`config.mk`:
```
export PLATFORM = asap7
export DESIGN_NAME = vga_fb_arbiter
export DESIGN_NICKNAME = d
export VERILOG_FILES = /design/src/rtl/vga_fb_arbiter.sv
export SDC_FILE = /design/constraint.sdc
export NUM_CORES = 1
export LEC_CHECK = 0
export BUFFER_PORTS_ARGS = -buffer_cell BUFx2_ASAP7_75t_R
export CAP_MARGIN = 10
export CORE_ASPECT_RATIO = 2
export CORE_MARGIN = 3
export CORE_UTILIZATION = 33
export CORNER = WC
export DETAILED_ROUTE_END_ITERATION = 16
export SYNTH_ARGS = -nofsm -noshare
export SYNTH_HDL_FRONTEND = slang
export SYNTH_SLANG_ARGS = --single-unit
```
`constraint.sdc`:
```
# times in ps, capacitances in fF
create_clock -name clock -period 761 [get_ports clock]
set_input_delay 114.15 -clock clock [delete_from_list [all_inputs] [get_ports clock]]
set_output_delay 114.15 -clock clock [all_outputs]
set_load 2 [all_outputs]
```
`src/rtl/vga_fb_arbiter.sv`:
```
`default_nettype none
// +--------------------------------------------------------------------------+
// | vga_fb_arbiter: single-port framebuffer scheduler. Display reads win,    |
// | then the bulk-clear engine, then the req/ack image-processing write port.|
// | Revision: 1.0                                                            |
// +--------------------------------------------------------------------------+
module vga_fb_arbiter #(
    parameter int         IMG_W    = 160,
    parameter int         IMG_H    = 120,
    parameter int         X_OFF    = 240,
    parameter int         Y_OFF    = 180,
    parameter int         ADDR_W   = 15,
    parameter logic [7:0] BG_COLOR = 8'h00
) (
    input  logic              clock,
    input  logic              reset,
    input  logic [9:0]        pix_x,
    input  logic [9:0]        pix_y,
    input  logic              pix_active,
    output logic [7:0]        color_out,
    output logic [ADDR_W-1:0] mem_addr,
    output logic [7:0]        mem_wdata,
    output logic              mem_we,
    input  logic [7:0]        mem_rdata,
    input  logic              wr_req,
    input  logic [ADDR_W-1:0] wr_addr,
    input  logic [7:0]        wr_data,
    output logic              wr_ack,
    input  logic              clear_start,
    input  logic [7:0]        clear_value,
    output logic              clear_busy
);

    typedef enum logic [0:0] {
        ST_IDLE  = 1'b0,
        ST_CLEAR = 1'b1
    } state_t;

    localparam logic [ADDR_W-1:0] c_clr_last = ADDR_W'(IMG_W * IMG_H - 1);
    localparam logic [10:0]       c_x_lo     = 11'(X_OFF);
    localparam logic [10:0]       c_x_hi     = 11'(X_OFF + IMG_W);
    localparam logic [10:0]       c_y_lo     = 11'(Y_OFF);
    localparam logic [10:0]       c_y_hi     = 11'(Y_OFF + IMG_H);

    state_t              r_state;
    state_t              w_state_next;
    logic [ADDR_W-1:0]   r_clr_addr;
    logic [7:0]          r_clr_val;
    logic                r_win_d1;
    logic                r_win_d2;
    logic                w_in_win;
    logic [9:0]          w_rel_x;
    logic [9:0]          w_rel_y;
    logic [ADDR_W-1:0]   w_rd_addr;
    logic                w_clr_issue;
    logic                w_wr_grant;

    assign w_in_win = pix_active
                   && ({1'b0, pix_x} >= c_x_lo) && ({1'b0, pix_x} < c_x_hi)
                   && ({1'b0, pix_y} >= c_y_lo) && ({1'b0, pix_y} < c_y_hi);

    assign w_rel_x   = pix_x - 10'(X_OFF);
    assign w_rel_y   = pix_y - 10'(Y_OFF);
    assign w_rd_addr = ADDR_W'(32'(w_rel_y) * 32'(IMG_W) + 32'(w_rel_x));

    always_ff @(posedge clock) begin
        if (!reset) begin
            r_state <= ST_IDLE;
        end else begin
            r_state <= w_state_next;
        end
    end

    // Clear writes only happen in slots the display leaves free; a clear_start
    // in IDLE also blocks the write port so the clear begins first.
    always_comb begin
        w_state_next = r_state;
        w_clr_issue  = 1'b0;
        w_wr_grant   = 1'b0;
        case (r_state)
            ST_IDLE: begin
                if (clear_start) begin
                    w_state_next = ST_CLEAR;
                end
            end
            ST_CLEAR: begin
                if (!w_in_win) begin
                    w_clr_issue = 1'b1;
                    if (r_clr_addr == c_clr_last) begin
                        w_state_next = ST_IDLE;
                    end
                end
            end
            default: w_state_next = ST_IDLE;
        endcase
        w_wr_grant = !w_in_win && (r_state == ST_IDLE) && !clear_start
                  && wr_req && !wr_ack;
    end

    always_ff @(posedge clock) begin
        if (!reset) begin
            mem_addr   <= '0;
            mem_wdata  <= '0;
            mem_we     <= 1'b0;
            wr_ack     <= 1'b0;
            clear_busy <= 1'b0;
            color_out  <= '0;
            r_clr_addr <= '0;
            r_clr_val  <= '0;
            r_win_d1   <= 1'b0;
            r_win_d2   <= 1'b0;
        end else begin
            r_win_d1   <= w_in_win;
            r_win_d2   <= r_win_d1;
            color_out  <= r_win_d2 ? mem_rdata : BG_COLOR;
            // Stays high through the cycle of the final clear write.
            clear_busy <= (r_state == ST_CLEAR) || (w_state_next == ST_CLEAR);
            mem_we     <= 1'b0;
            wr_ack     <= 1'b0;

            if (r_state == ST_IDLE && clear_start) begin
                r_clr_val  <= clear_value;
                r_clr_addr <= '0;
            end

            if (w_in_win) begin
                mem_addr <= w_rd_addr;
            end else if (w_clr_issue) begin
                mem_addr   <= r_clr_addr;
                mem_wdata  <= r_clr_val;
                mem_we     <= 1'b1;
                r_clr_addr <= r_clr_addr + ADDR_W'(1);
            end else if (w_wr_grant) begin
                mem_addr  <= wr_addr;
                mem_wdata <= wr_data;
                mem_we    <= 1'b1;
                wr_ack    <= 1'b1;
            end
        end
    end

endmodule
`default_nettype wire

```
==> key figures, run 1 <==
STA
  • TNS Setup: 0 ps
  • Final worst path period share: 0.852
  • Slew @ Worst Pin: 195 ps
  • Unrepaired setup endpoints after global routing: false
  • Hold Slack: a little under 50 ps
  • Final Hold Fails: 0
  • Clock Skew: roughly 5.4 ps
  • Setup-failing EPs final: 0
  • Min Tclk post-route: between 600 and 700 ps
  • Slew headroom: 0.390
  • Fmax: 1540 MHz
  • Pins Over Slew Limit: 0

Global routing
  • First-pass GRT wire length: 2.40 mm
  • Grt ovf: 0
  • GR Layer Usage M2: 0.0937
  • Total global-route track usage: 0.0481
  • M3 usage: 0.0954
  • Vias in the first global route: between 4000 and 5000
  • Global route hottest layer: M3
  • Largest net degree at the start of global routing: 34
  • Grt M4 use: 0.0298

Power and ir drop
  • Leakage power: about 800 nW
  • Sequential power share: 0.421
  • Cell-internal power: ~140 uW
  • Combinational share of power: 0.322
  • Max VDD drop: between 900 and 1000 uV
  • Total power: 192 uW
  • Net Sw Frac: 0.290
  • Clk pwr share: 0.258
  • Power Dens Cells: 2750 nW/um^2
  • Net switching power: about 56 uW

Clocking
  • Clk buf depth: 2
  • Clock sink count: 60
  • CTS tree: built
  • CTS Buf Count: 9
  • Root Driver: BUFx4
  • Post-CTS Setup Repair Bufs: 0
  • Resized Gates After CTS: 0
  • Skew-Pair Late Insertion Delay: approximately 89 ps
  • Clock transition at path regs: between 20 and 30 ps
  • CTS H-Tree Depth: 3
  • CTS Hold Bufs: 0

Synthesis
  • Mean post-synth cell area: 0.118 sq um
  • Seq cells post-synth: 60
  • Primary FF master, synth: DFFHQNx1
  • Post-synthesis sequential area ratio: 0.291
  • Synth Cell Area: 60.1 sq um
  • Net Count, Synth: between 500 and 600
  • Mapped Cells: between 500 and 600
  • Netlist cell types: 34
  • Synth warnings: 1
  • Synth async-reset ratio: 0

Setup path
  • CP Data Arrival Time: roughly 710 ps
  • Crit. End Element: flip-flop
  • Register-to-Register Path Depth: 6
  • Crit start category: input pin
  • CP required: approximately 830 ps
  • Critical path class: input pin to flip-flop
  • Crit-path max FO: 7

Die
  • Die Wd: roughly 16 um
  • Starting Density: 0.339
  • Core area: roughly 180 sq um
  • I/O Pins: 98
  • Std cell rows: between 60 and 70
  • Die Span Y: 25.1 um
  • Full die area: 390 sq um

Min path
  • Min-Delay Path Class: input pin to flip-flop
  • Hold Path Stages: 2

Drt
  • DRT antenna net count: 0
  • Routed vias/inst: 6.43
  • Vias after detailed routing: 4657
  • Drt drc: 0
  • Detailed-route wire length: ~1.6 mm
  • TritonRoute pass-1 iters: 4
  • Wire per inst: roughly 2.2 um
  • DRT iter0 DRCs: 73

Cells and area
  • Leading cell types in the layout, fill and taps excluded: BUFx2, INVx1, DFFHQNx1, AO21x1, OA211x2
  • Final cell count without fillers: about 720
  • # diodes: 0
  • Synthesis-to-layout area growth: 16.6%
  • Leading cell type in the layout, fill and taps excluded: BUFx2
  • Final Util: 0.395
  • Nets: ~650
  • Share of cells above drive strength 1: 0.447

Flow run
  • Max Cap Viol: 0

Place
  • Final Wtd Congestion: between 0.5 and 0.6
  • Placed Instances: just over 700
  • Detailed Place HPWL: between 1 and 1.5 mm
  • Port Buffer Count: 97

Outcome
  • Outcome: finished clean
## worst paths after layout
path,from,to,slack [ps]
worst max register to register,r_state,mem_addr[10],154
worst min register to register,r_win_d1,r_win_d2,88
worst max-delay path,pix_y[2],mem_addr[12],112
worst min-delay path,mem_rdata[2],color_out[2],49
## cell type report
| type | count | area [sq um] |
|---|---|---|
| Clock buffer | 13 | 1.39 |
| Fill cell | 924 | 107 |
| Tap cell | 138 | 4.02 |
| Sequential cell | 60 | 17.5 |
| Multi-Input combinational cell | 332 | 35.9 |
| Inverter | 68 | 2.97 |
| Clock inverter | 1 | 0.0729 |
| Timing Repair Buffer | 112 | 8.18 |
## state kept, by name (all words and copies together), names as in the netlist
signal	count
wr_ack	1
r_clr_val	8
r_state	1
r_win_d1	1
r_win_d2	1
r_clr_addr	15
mem_we	1
color_out	8
mem_addr	15
clear_busy	1
mem_wdata	8
## power by group through the flow
stage	clock [mW]	combinational, mW	sequential, mW
after floorplan	0	0.0515	0.0832
after global placement	0	0.0619	0.0836
after detailed placement	0	0.0623	0.0837
after CTS	0.0503	0.0624	0.0810
after global routing	0.0530	0.0653	0.0812
final	0.0496	0.0619	0.0810
## critical path, cell delays in order
cell     delay, ps
BUFx2           36
INVx1           35
AND2x2          40
XNOR2x2         57
FAx1            82
FAx1           128
OR2x2           60
AO21x1          43
XOR2x2          52
AO221x1         34
AND2x2          31
## metrics by stage
stage	instance area, sq um	setup WS [ps]
6_report	70.0	112
3_5_place_dp	68.6	20.2
5_1_grt	70.0	97.0
3_3_place_gp	68.6	38.7
2_1_floorplan	60.1	73.8
4_1_cts	70.0	119
## kinds of logic (layout without fill, tap and decap cells)
| group | after synthesis | in the layout | share of synthesized area |
|---|---|---|---|
| xor gates and xnor gates | 29 | 29 | 0.0774 |
| and+or+nand+nor | 151 | 151 | 0.226 |
| DFF | 60 | 60 | 0.291 |
| adders and majority gates | 8 | 8 | 0.0235 |
| buffers and inverters | 118 | 194 | 0.111 |
| AOI/OAI and AO/OA | 144 | 144 | 0.271 |
## metal layers
metal / part of all wire / vias up / wire [um]
M3: 0.47 / 284 / 743
M2: 0.35 / 2468 / 561
M6: 0 / 0 / 0
M1: - / 1858 / -
M4: 0.14 / 47 / 223
M5: 0.038 / 0 / 60
M7: 0 / - / 0
## Yosys cell counts (all sizes together) (19+ instances only)
cell type  count  area [sq um]
OA211         41          4.78
BUF           50          3.72
INV           68          2.97
NAND2         26          2.27
NOR2          26          2.27
OA21          20          2.04
DFFHQN        60          17.5
AND2          28          2.45
OR3           20          1.75
XNOR2         19          3.05
AND3          29          2.54
AO21          46          4.02
No activity file was read; power rests on OpenSTA's default activity.
==> inputs of run 2 (changes only) <==
==> constraint.sdc (replaced) <==
# times in ps, capacitances in fF
create_clock -name clock -period 600 [get_ports clock]
set_input_delay 90 -clock clock [delete_from_list [all_inputs] [get_ports clock]]
set_output_delay 90 -clock clock [all_outputs]
set_load 2 [all_outputs]
==> key figures, run 2 (synthesized netlist as in run 1, its figures left out) <==
Clocking
  • Clk buf depth: 2 (unchanged)
  • Post-CTS Setup Repair Bufs: 0 (unchanged)
  • Resized Gates After CTS: 0 (unchanged)
  • CTS tree: built (unchanged)
  • CTS H-Tree Depth: 3 (unchanged)
  • CTS Hold Bufs: 0 (unchanged)
  • CTS Buf Count: 9 (unchanged)
  • Clock transition at path regs: 34 ps (was 29 ps)
  • Clock sink count: 60 (unchanged)
  • Skew-Pair Late Insertion Delay: 90 ps (was 89 ps)
  • Root Driver: BUFx4 (unchanged)

Die
  • Die Span Y: 25.1 um (unchanged)
  • Core area: 177 sq um (unchanged)
  • Full die area: 390 sq um (unchanged)
  • Starting Density: 0.339 (unchanged)
  • Die Wd: 15.5 um (unchanged)
  • Std cell rows: 69 (unchanged)
  • I/O Pins: 98 (unchanged)

Global routing
  • Largest net degree at the start of global routing: 47 (was 34)
  • First-pass GRT wire length: 2.40 mm (about the same)
  • Vias in the first global route: 4505 (was 4382)
  • Grt ovf: 0 (unchanged)
  • Total global-route track usage: 0.0478 (was 0.0481)

Setup path
  • Crit start category: input pin (unchanged)
  • Register-to-Register Path Depth: 7 (was 6)
  • R2R setup slack: 53 ps (was 154 ps)
  • Crit-path max FO: 6 (was 7)
  • CP Data Arrival Time: 626 ps (was 715 ps)
  • CP required: 667 ps (was 827 ps)
  • Critical path class: input pin to flip-flop (unchanged)
  • Worst flop-to-flop path startpoint: r_clr_addr[0] (was r_state)
  • Reg-to-Reg End: r_clr_addr[14] (was mem_addr[10])
  • Crit. End Element: flip-flop (unchanged)

Cells and area
  • Final Util: 0.420 (was 0.395)
  • Leading cell types in the layout, fill and taps excluded: BUFx2, INVx1, DFFHQNx1, AO21x1, OA211x2 (unchanged)
  • Leading cell type in the layout, fill and taps excluded: BUFx2 (unchanged)
  • Synthesis-to-layout area growth: 23.7% (was 16.6%)
  • Nets: 688 (was 652)
  • # diodes: 0 (unchanged)
  • Design area: 74.3 sq um (was 70.0 sq um)
  • Largest registers: mem_addr: 15 flops, r_clr_addr: 15 flops (unchanged)
  • Share of cells above drive strength 1: 0.484 (was 0.447)

Drt
  • Routed vias/inst: 6.19 (was 6.43)
  • DRT iter0 DRCs: 138 (was 73)
  • DRT antenna net count: 0 (unchanged)
  • Vias after detailed routing: 4719 (was 4657)
  • Drt drc: 0 (unchanged)
  • Detailed-route wire length: 1.60 mm (was 1.59 mm)
  • Wire per inst: 2.10 um (was 2.19 um)
  • TritonRoute pass-1 iters: 4 (unchanged)

Power and ir drop
  • Power Dens Cells: 3820 nW/um^2 (was 2750 nW/um^2)
  • Max VDD drop: 1490 uV (was 950 uV)
  • Leakage power: 883 nW (was 789 nW)

Min path
  • Hold Path Stages: 2 (unchanged)
  • WHS Endpoint: color_out[0] (was color_out[2])
  • HP Start: mem_rdata[0] (was mem_rdata[2])
  • Min-Delay Path Class: input pin to flip-flop (unchanged)

STA
  • Fmax: about 1800 MHz
  • Unrepaired setup endpoints after global routing: false (unchanged)
  • Final Hold Fails: 0 (unchanged)
  • Setup-failing EPs final: 0 (unchanged)
  • Final worst setup slack: 41.5 ps (was 112 ps)
  • Clock Skew: 5.74 ps (was 5.36 ps)
  • Pins Over Slew Limit: 0 (unchanged)
  • TNS Setup: 0 ps (unchanged)
  • Min Tclk post-route: between 500 and 600 ps
  • Final worst path period share: 0.931
  • Slew @ Worst Pin: 264 ps (was 195 ps)
  • Slew headroom: 0.175 (was 0.390)

Outcome
  • Outcome: finished clean (unchanged)

Place
  • Dpl ws: -54.7 ps (was 20.2 ps)
  • Port Buffer Count: 97 (unchanged)
  • Detailed Place HPWL: 1.34 mm (was 1.31 mm)
  • Cell Area, Placed: 71.8 sq um (was 68.6 sq um)
  • Final Wtd Congestion: 0.552 (was 0.545)

Flow run
  • Max Cap Viol: 0 (unchanged)
## run 2: changes by cell type in the layout (fill, tap and decap cells not counted)
| cell | delta |
|---|---|
| BUFx24 | +2 |
| NOR2x1 | -1 |
| BUFx3 | +3 |
| INVx1 | -1 |
| INVx5 | +1 |
| NOR2x2 | +1 |
| INVx4 | +1 |
| BUFx4f | -3 |
| BUFx6f | +7 |
| BUFx2 | +26 |
| BUFx10 | +2 |
## run 2: stage by stage
| step | total power, mW | hold slack, ps | cells |
|---|---|---|---|
| final | 0.284 | 21.7 | 762 |
| after floorplan | 0.171 | 90.0 | 510 |
| after CTS | 0.286 | 18.2 | 762 |
| after global placement | 0.189 | 93.7 | 746 |
| after detailed placement | 0.190 | 94.1 | 746 |
| after global routing | 0.293 | 14.8 | 762 |
## run 2: layout make-up
| type | instances | area, sq um |
|---|---|---|
| Clock buffer | 14 | 2.32 |
| Clock inverter | 2 | 0.175 |
| Fill cell | 901 | 103 |
| Inverter | 68 | 3.02 |
| Multi-Input combinational cell | 332 | 35.9 |
| Sequential cell | 60 | 17.5 |
| Tap cell | 138 | 4.02 |
| Timing Repair Buffer | 148 | 11.4 |
## run 2: layer usage
metal	vias up	routed length, um	GRT usage
M1	1932	-	-
M2	2524	565	0.0916
M3	225	783	0.0985
M4	38	203	0.0294
M5	0	44	0.0127
M6	0	0	0
M7	-	0	0
## run 2: how the worst max path moves through the flow
stage	startpoint	to	slack [ps]	depth (start not counted)
after detailed placement	pix_y[3]	mem_addr[12]	-55	13
after global placement	pix_y[3]	mem_addr[12]	-49	13
after floorplan	pix_y[3]	mem_addr[12]	-47	12
after global routing	pix_y[3]	mem_addr[12]	31	13
final	pix_y[3]	mem_addr[12]	41	13
after CTS	pix_y[3]	mem_addr[12]	45	13
## run 2: critical path: stages
cell and delay (ps):
BUFx2 35, XOR2x2 45, OR3x1 53, FAx1 37, BUFx3 44, AND3x1 40, AO21x1 25, AO221x1 38
AO211x2 45, XNOR2x2 58, XOR2x2 50, AO221x1 34, AND2x2 29
## run 2: where the power goes
part           switching, mW  internal [mW]  total [mW]
clock network         0.0364         0.0618      0.0982
registers            0.00316         0.0992       0.103
logic                 0.0370         0.0458      0.0835
total                 0.0765          0.207       0.284
==> inputs of run 3 (changes only) <==
--- a/config.mk
+++ b/config.mk
@@ -11,7 +11,9 @@
 export CORE_MARGIN = 3
 export CORE_UTILIZATION = 33
 export CORNER = WC
+export CTS_BUF_LIST = BUFx8_ASAP7_75t_R
 export DETAILED_ROUTE_END_ITERATION = 16
+export HOLD_SLACK_MARGIN = 10.0
 export SYNTH_ARGS = -nofsm -noshare
 export SYNTH_HDL_FRONTEND = slang
 export SYNTH_SLANG_ARGS = --single-unit
==> key figures, run 3 (synthesized netlist as in run 1, its figures left out) <==
Outcome
  • Outcome: finished clean (unchanged)

Power and ir drop
  • Max VDD drop: 1660 uV (was 1490 uV)
  • Total power: 272 uW (was 284 uW)
  • Leakage power: 875 nW (was 883 nW)
  • Power Dens Cells: 3670 nW/um^2 (was 3820 nW/um^2)

Cells and area
  • Nets: 688 (unchanged)
  • Synthesis-to-layout area growth: 23.3% (was 23.7%)
  • # diodes: 0 (unchanged)
  • Design area: 74.1 sq um (was 74.3 sq um)
  • Final Util: 0.418 (was 0.420)
  • Leading cell type in the layout, fill and taps excluded: BUFx2 (unchanged)
  • Leading cell types in the layout, fill and taps excluded: BUFx2, INVx1, DFFHQNx1, AO21x1, OA211x2 (unchanged)
  • Share of cells above drive strength 1: 0.484 (unchanged)
  • Largest registers: mem_addr: 15 flops, r_clr_addr: 15 flops (unchanged)

Setup path
  • CP required: 653 ps (was 667 ps)
  • R2R setup slack: 52 ps (was 53 ps)
  • Worst flop-to-flop path startpoint: r_clr_addr[0] (unchanged)
  • Crit start category: input pin (unchanged)
  • Register-to-Register Path Depth: 7 (unchanged)
  • Crit path launch: pix_y[3] (unchanged)
  • Critical path class: input pin to flip-flop (unchanged)
  • CP Data Arrival Time: 626 ps (about the same)
  • Reg-to-Reg End: r_clr_addr[14] (unchanged)
  • Crit. End Element: flip-flop (unchanged)
  • Crit-path max FO: 6 (unchanged)
  • Max stage delay on crit path: 58 ps (about the same)
  • Worst path cell trace: BUFx2, XOR2x2, OR3x1, FAx1, BUFx3, AND3x1, AO21x1, AO221x1, AO211x2, XNOR2x2, XOR2x2, AO221x1, AND2x2 (unchanged)
  • Max stage delay cell, worst path: XNOR2x2 (unchanged)

Place
  • Detailed Place HPWL: 1.34 mm (unchanged)
  • Cell Area, Placed: 71.8 sq um (unchanged)
  • Port Buffer Count: 97 (unchanged)
  • Final Wtd Congestion: 0.552 (unchanged)

Clocking
  • Clock sink count: 60 (unchanged)
  • Root Driver: BUFx8 (was BUFx4)
  • CTS Buf Count: 9 (unchanged)
  • Post-CTS Setup Repair Bufs: 0 (unchanged)
  • Skew-Pair Late Insertion Delay: 75 ps (was 90 ps)
  • Clk buf depth: 2 (unchanged)
  • Clock transition at path regs: 22 ps (was 34 ps)
  • CTS tree: built (unchanged)
  • CTS H-Tree Depth: 3 (unchanged)
  • CTS Hold Bufs: 0 (unchanged)
  • Resized Gates After CTS: 0 (unchanged)

Die
  • Die Span Y: 25.1 um (unchanged)
  • Die Wd: 15.5 um (unchanged)
  • Core area: 177 sq um (unchanged)
  • I/O Pins: 98 (unchanged)
  • Starting Density: 0.339 (unchanged)
  • Full die area: 390 sq um (unchanged)
  • Std cell rows: 69 (unchanged)

Global routing
  • Vias in the first global route: 4502 (was 4505)
  • Grt ovf: 0 (unchanged)
  • Largest net degree at the start of global routing: 47 (unchanged)
  • Total global-route track usage: 0.0477 (was 0.0478)
  • First-pass GRT wire length: 2.40 mm (about the same)

STA
  • TNS Setup: 0 ps (unchanged)
  • Min Tclk post-route: 572 ps (was 559 ps)
  • Unrepaired setup endpoints after global routing: false (unchanged)
  • Slew @ Worst Pin: 260 ps (was 264 ps)
  • Setup-failing EPs final: 0 (unchanged)
  • Hold Slack: 40.2 ps (was 21.7 ps)
  • Final worst path period share: 0.954 (was 0.931)
  • Fmax: 1750 MHz (was 1790 MHz)
  • Slew headroom: 0.187 (was 0.175)
  • Clock Skew: 3.72 ps (was 5.74 ps)
  • Pins Over Slew Limit: 0 (unchanged)
  • Final Hold Fails: 0 (unchanged)

Min path
  • Min-Delay Path Class: input pin to flip-flop (unchanged)
  • Hold Path Stages: 2 (unchanged)
  • HP Start: mem_rdata[0] (unchanged)
  • WHS Endpoint: color_out[0] (unchanged)

Drt
  • DRT iter0 DRCs: 113 (was 138)
  • DRT antenna net count: 0 (unchanged)
  • Wire per inst: 2.09 um (was 2.10 um)
  • Drt drc: 0 (unchanged)
  • Routed vias/inst: 6.19 (about the same)
  • TritonRoute pass-1 iters: 4 (unchanged)
  • Detailed-route wire length: 1.59 mm (was 1.60 mm)
  • Vias after detailed routing: 4718 (was 4719)

Flow run
  • Max Cap Viol: 0 (unchanged)
[run 3: changes by cell type in the layout (fill, tap and decap cells not counted), sizes merged]
cell	delta
INV	+4
BUF	-4
[run 3: area by class of cell]
class / instances / area (sq um)
clock buffers: 10 / 1.75
fillers: 905 / 103
repair buffers: 148 / 11.4
flip-flops and latches: 60 / 17.5
multi-input cells: 332 / 35.9
inverters: 68 / 3.02
well taps: 138 / 4.02
clock inverters: 6 / 0.467
[run 3: stage by stage]
stage,instances,worst slack (ps)
2_1_floorplan,510,-46.9
3_3_place_gp,746,-48.7
3_5_place_dp,746,-54.7
4_1_cts,762,30.0
5_1_grt,762,15.5
6_report,762,27.5
[run 3: critical path, delay by kind of cell]
kind	cells	cell delay, ps
xor gates and xnor gates	3	154
buffers and inverters	2	79
adders and majority gates	1	37
AOI/OAI and AO/OA	4	142
and+or+nand+nor	3	122
[run 3: worst max path at each step]
| stage | endpoint | depth (start not counted) | slack [ps] |
|---|---|---|---|
| final | mem_addr[12] | 13 | 28 |
| after global routing | mem_addr[12] | 13 | 16 |
| after global placement | mem_addr[12] | 13 | -49 |
| after floorplan | mem_addr[12] | 12 | -47 |
| after CTS | mem_addr[12] | 13 | 30 |
| after detailed placement | mem_addr[12] | 13 | -55 |
[run 3: power breakdown]
group	switching [mW]	total, mW	internal, mW
clock network	0.0376	0.0851	0.0474
registers	0.00316	0.103	0.0998
logic	0.0370	0.0835	0.0458
total	0.0778	0.272	0.193
[run 3: layer usage]
metal | up-vias | track usage | routed length (um)
M2 | 2538 | 0.0917 | 573
M3 | 208 | 0.0980 | 783
M6 | 0 | 0 | 0
M5 | 0 | 0.0130 | 42
M1 | 1932 | - | -
M7 | - | 0 | 0
M4 | 40 | 0.0288 | 194
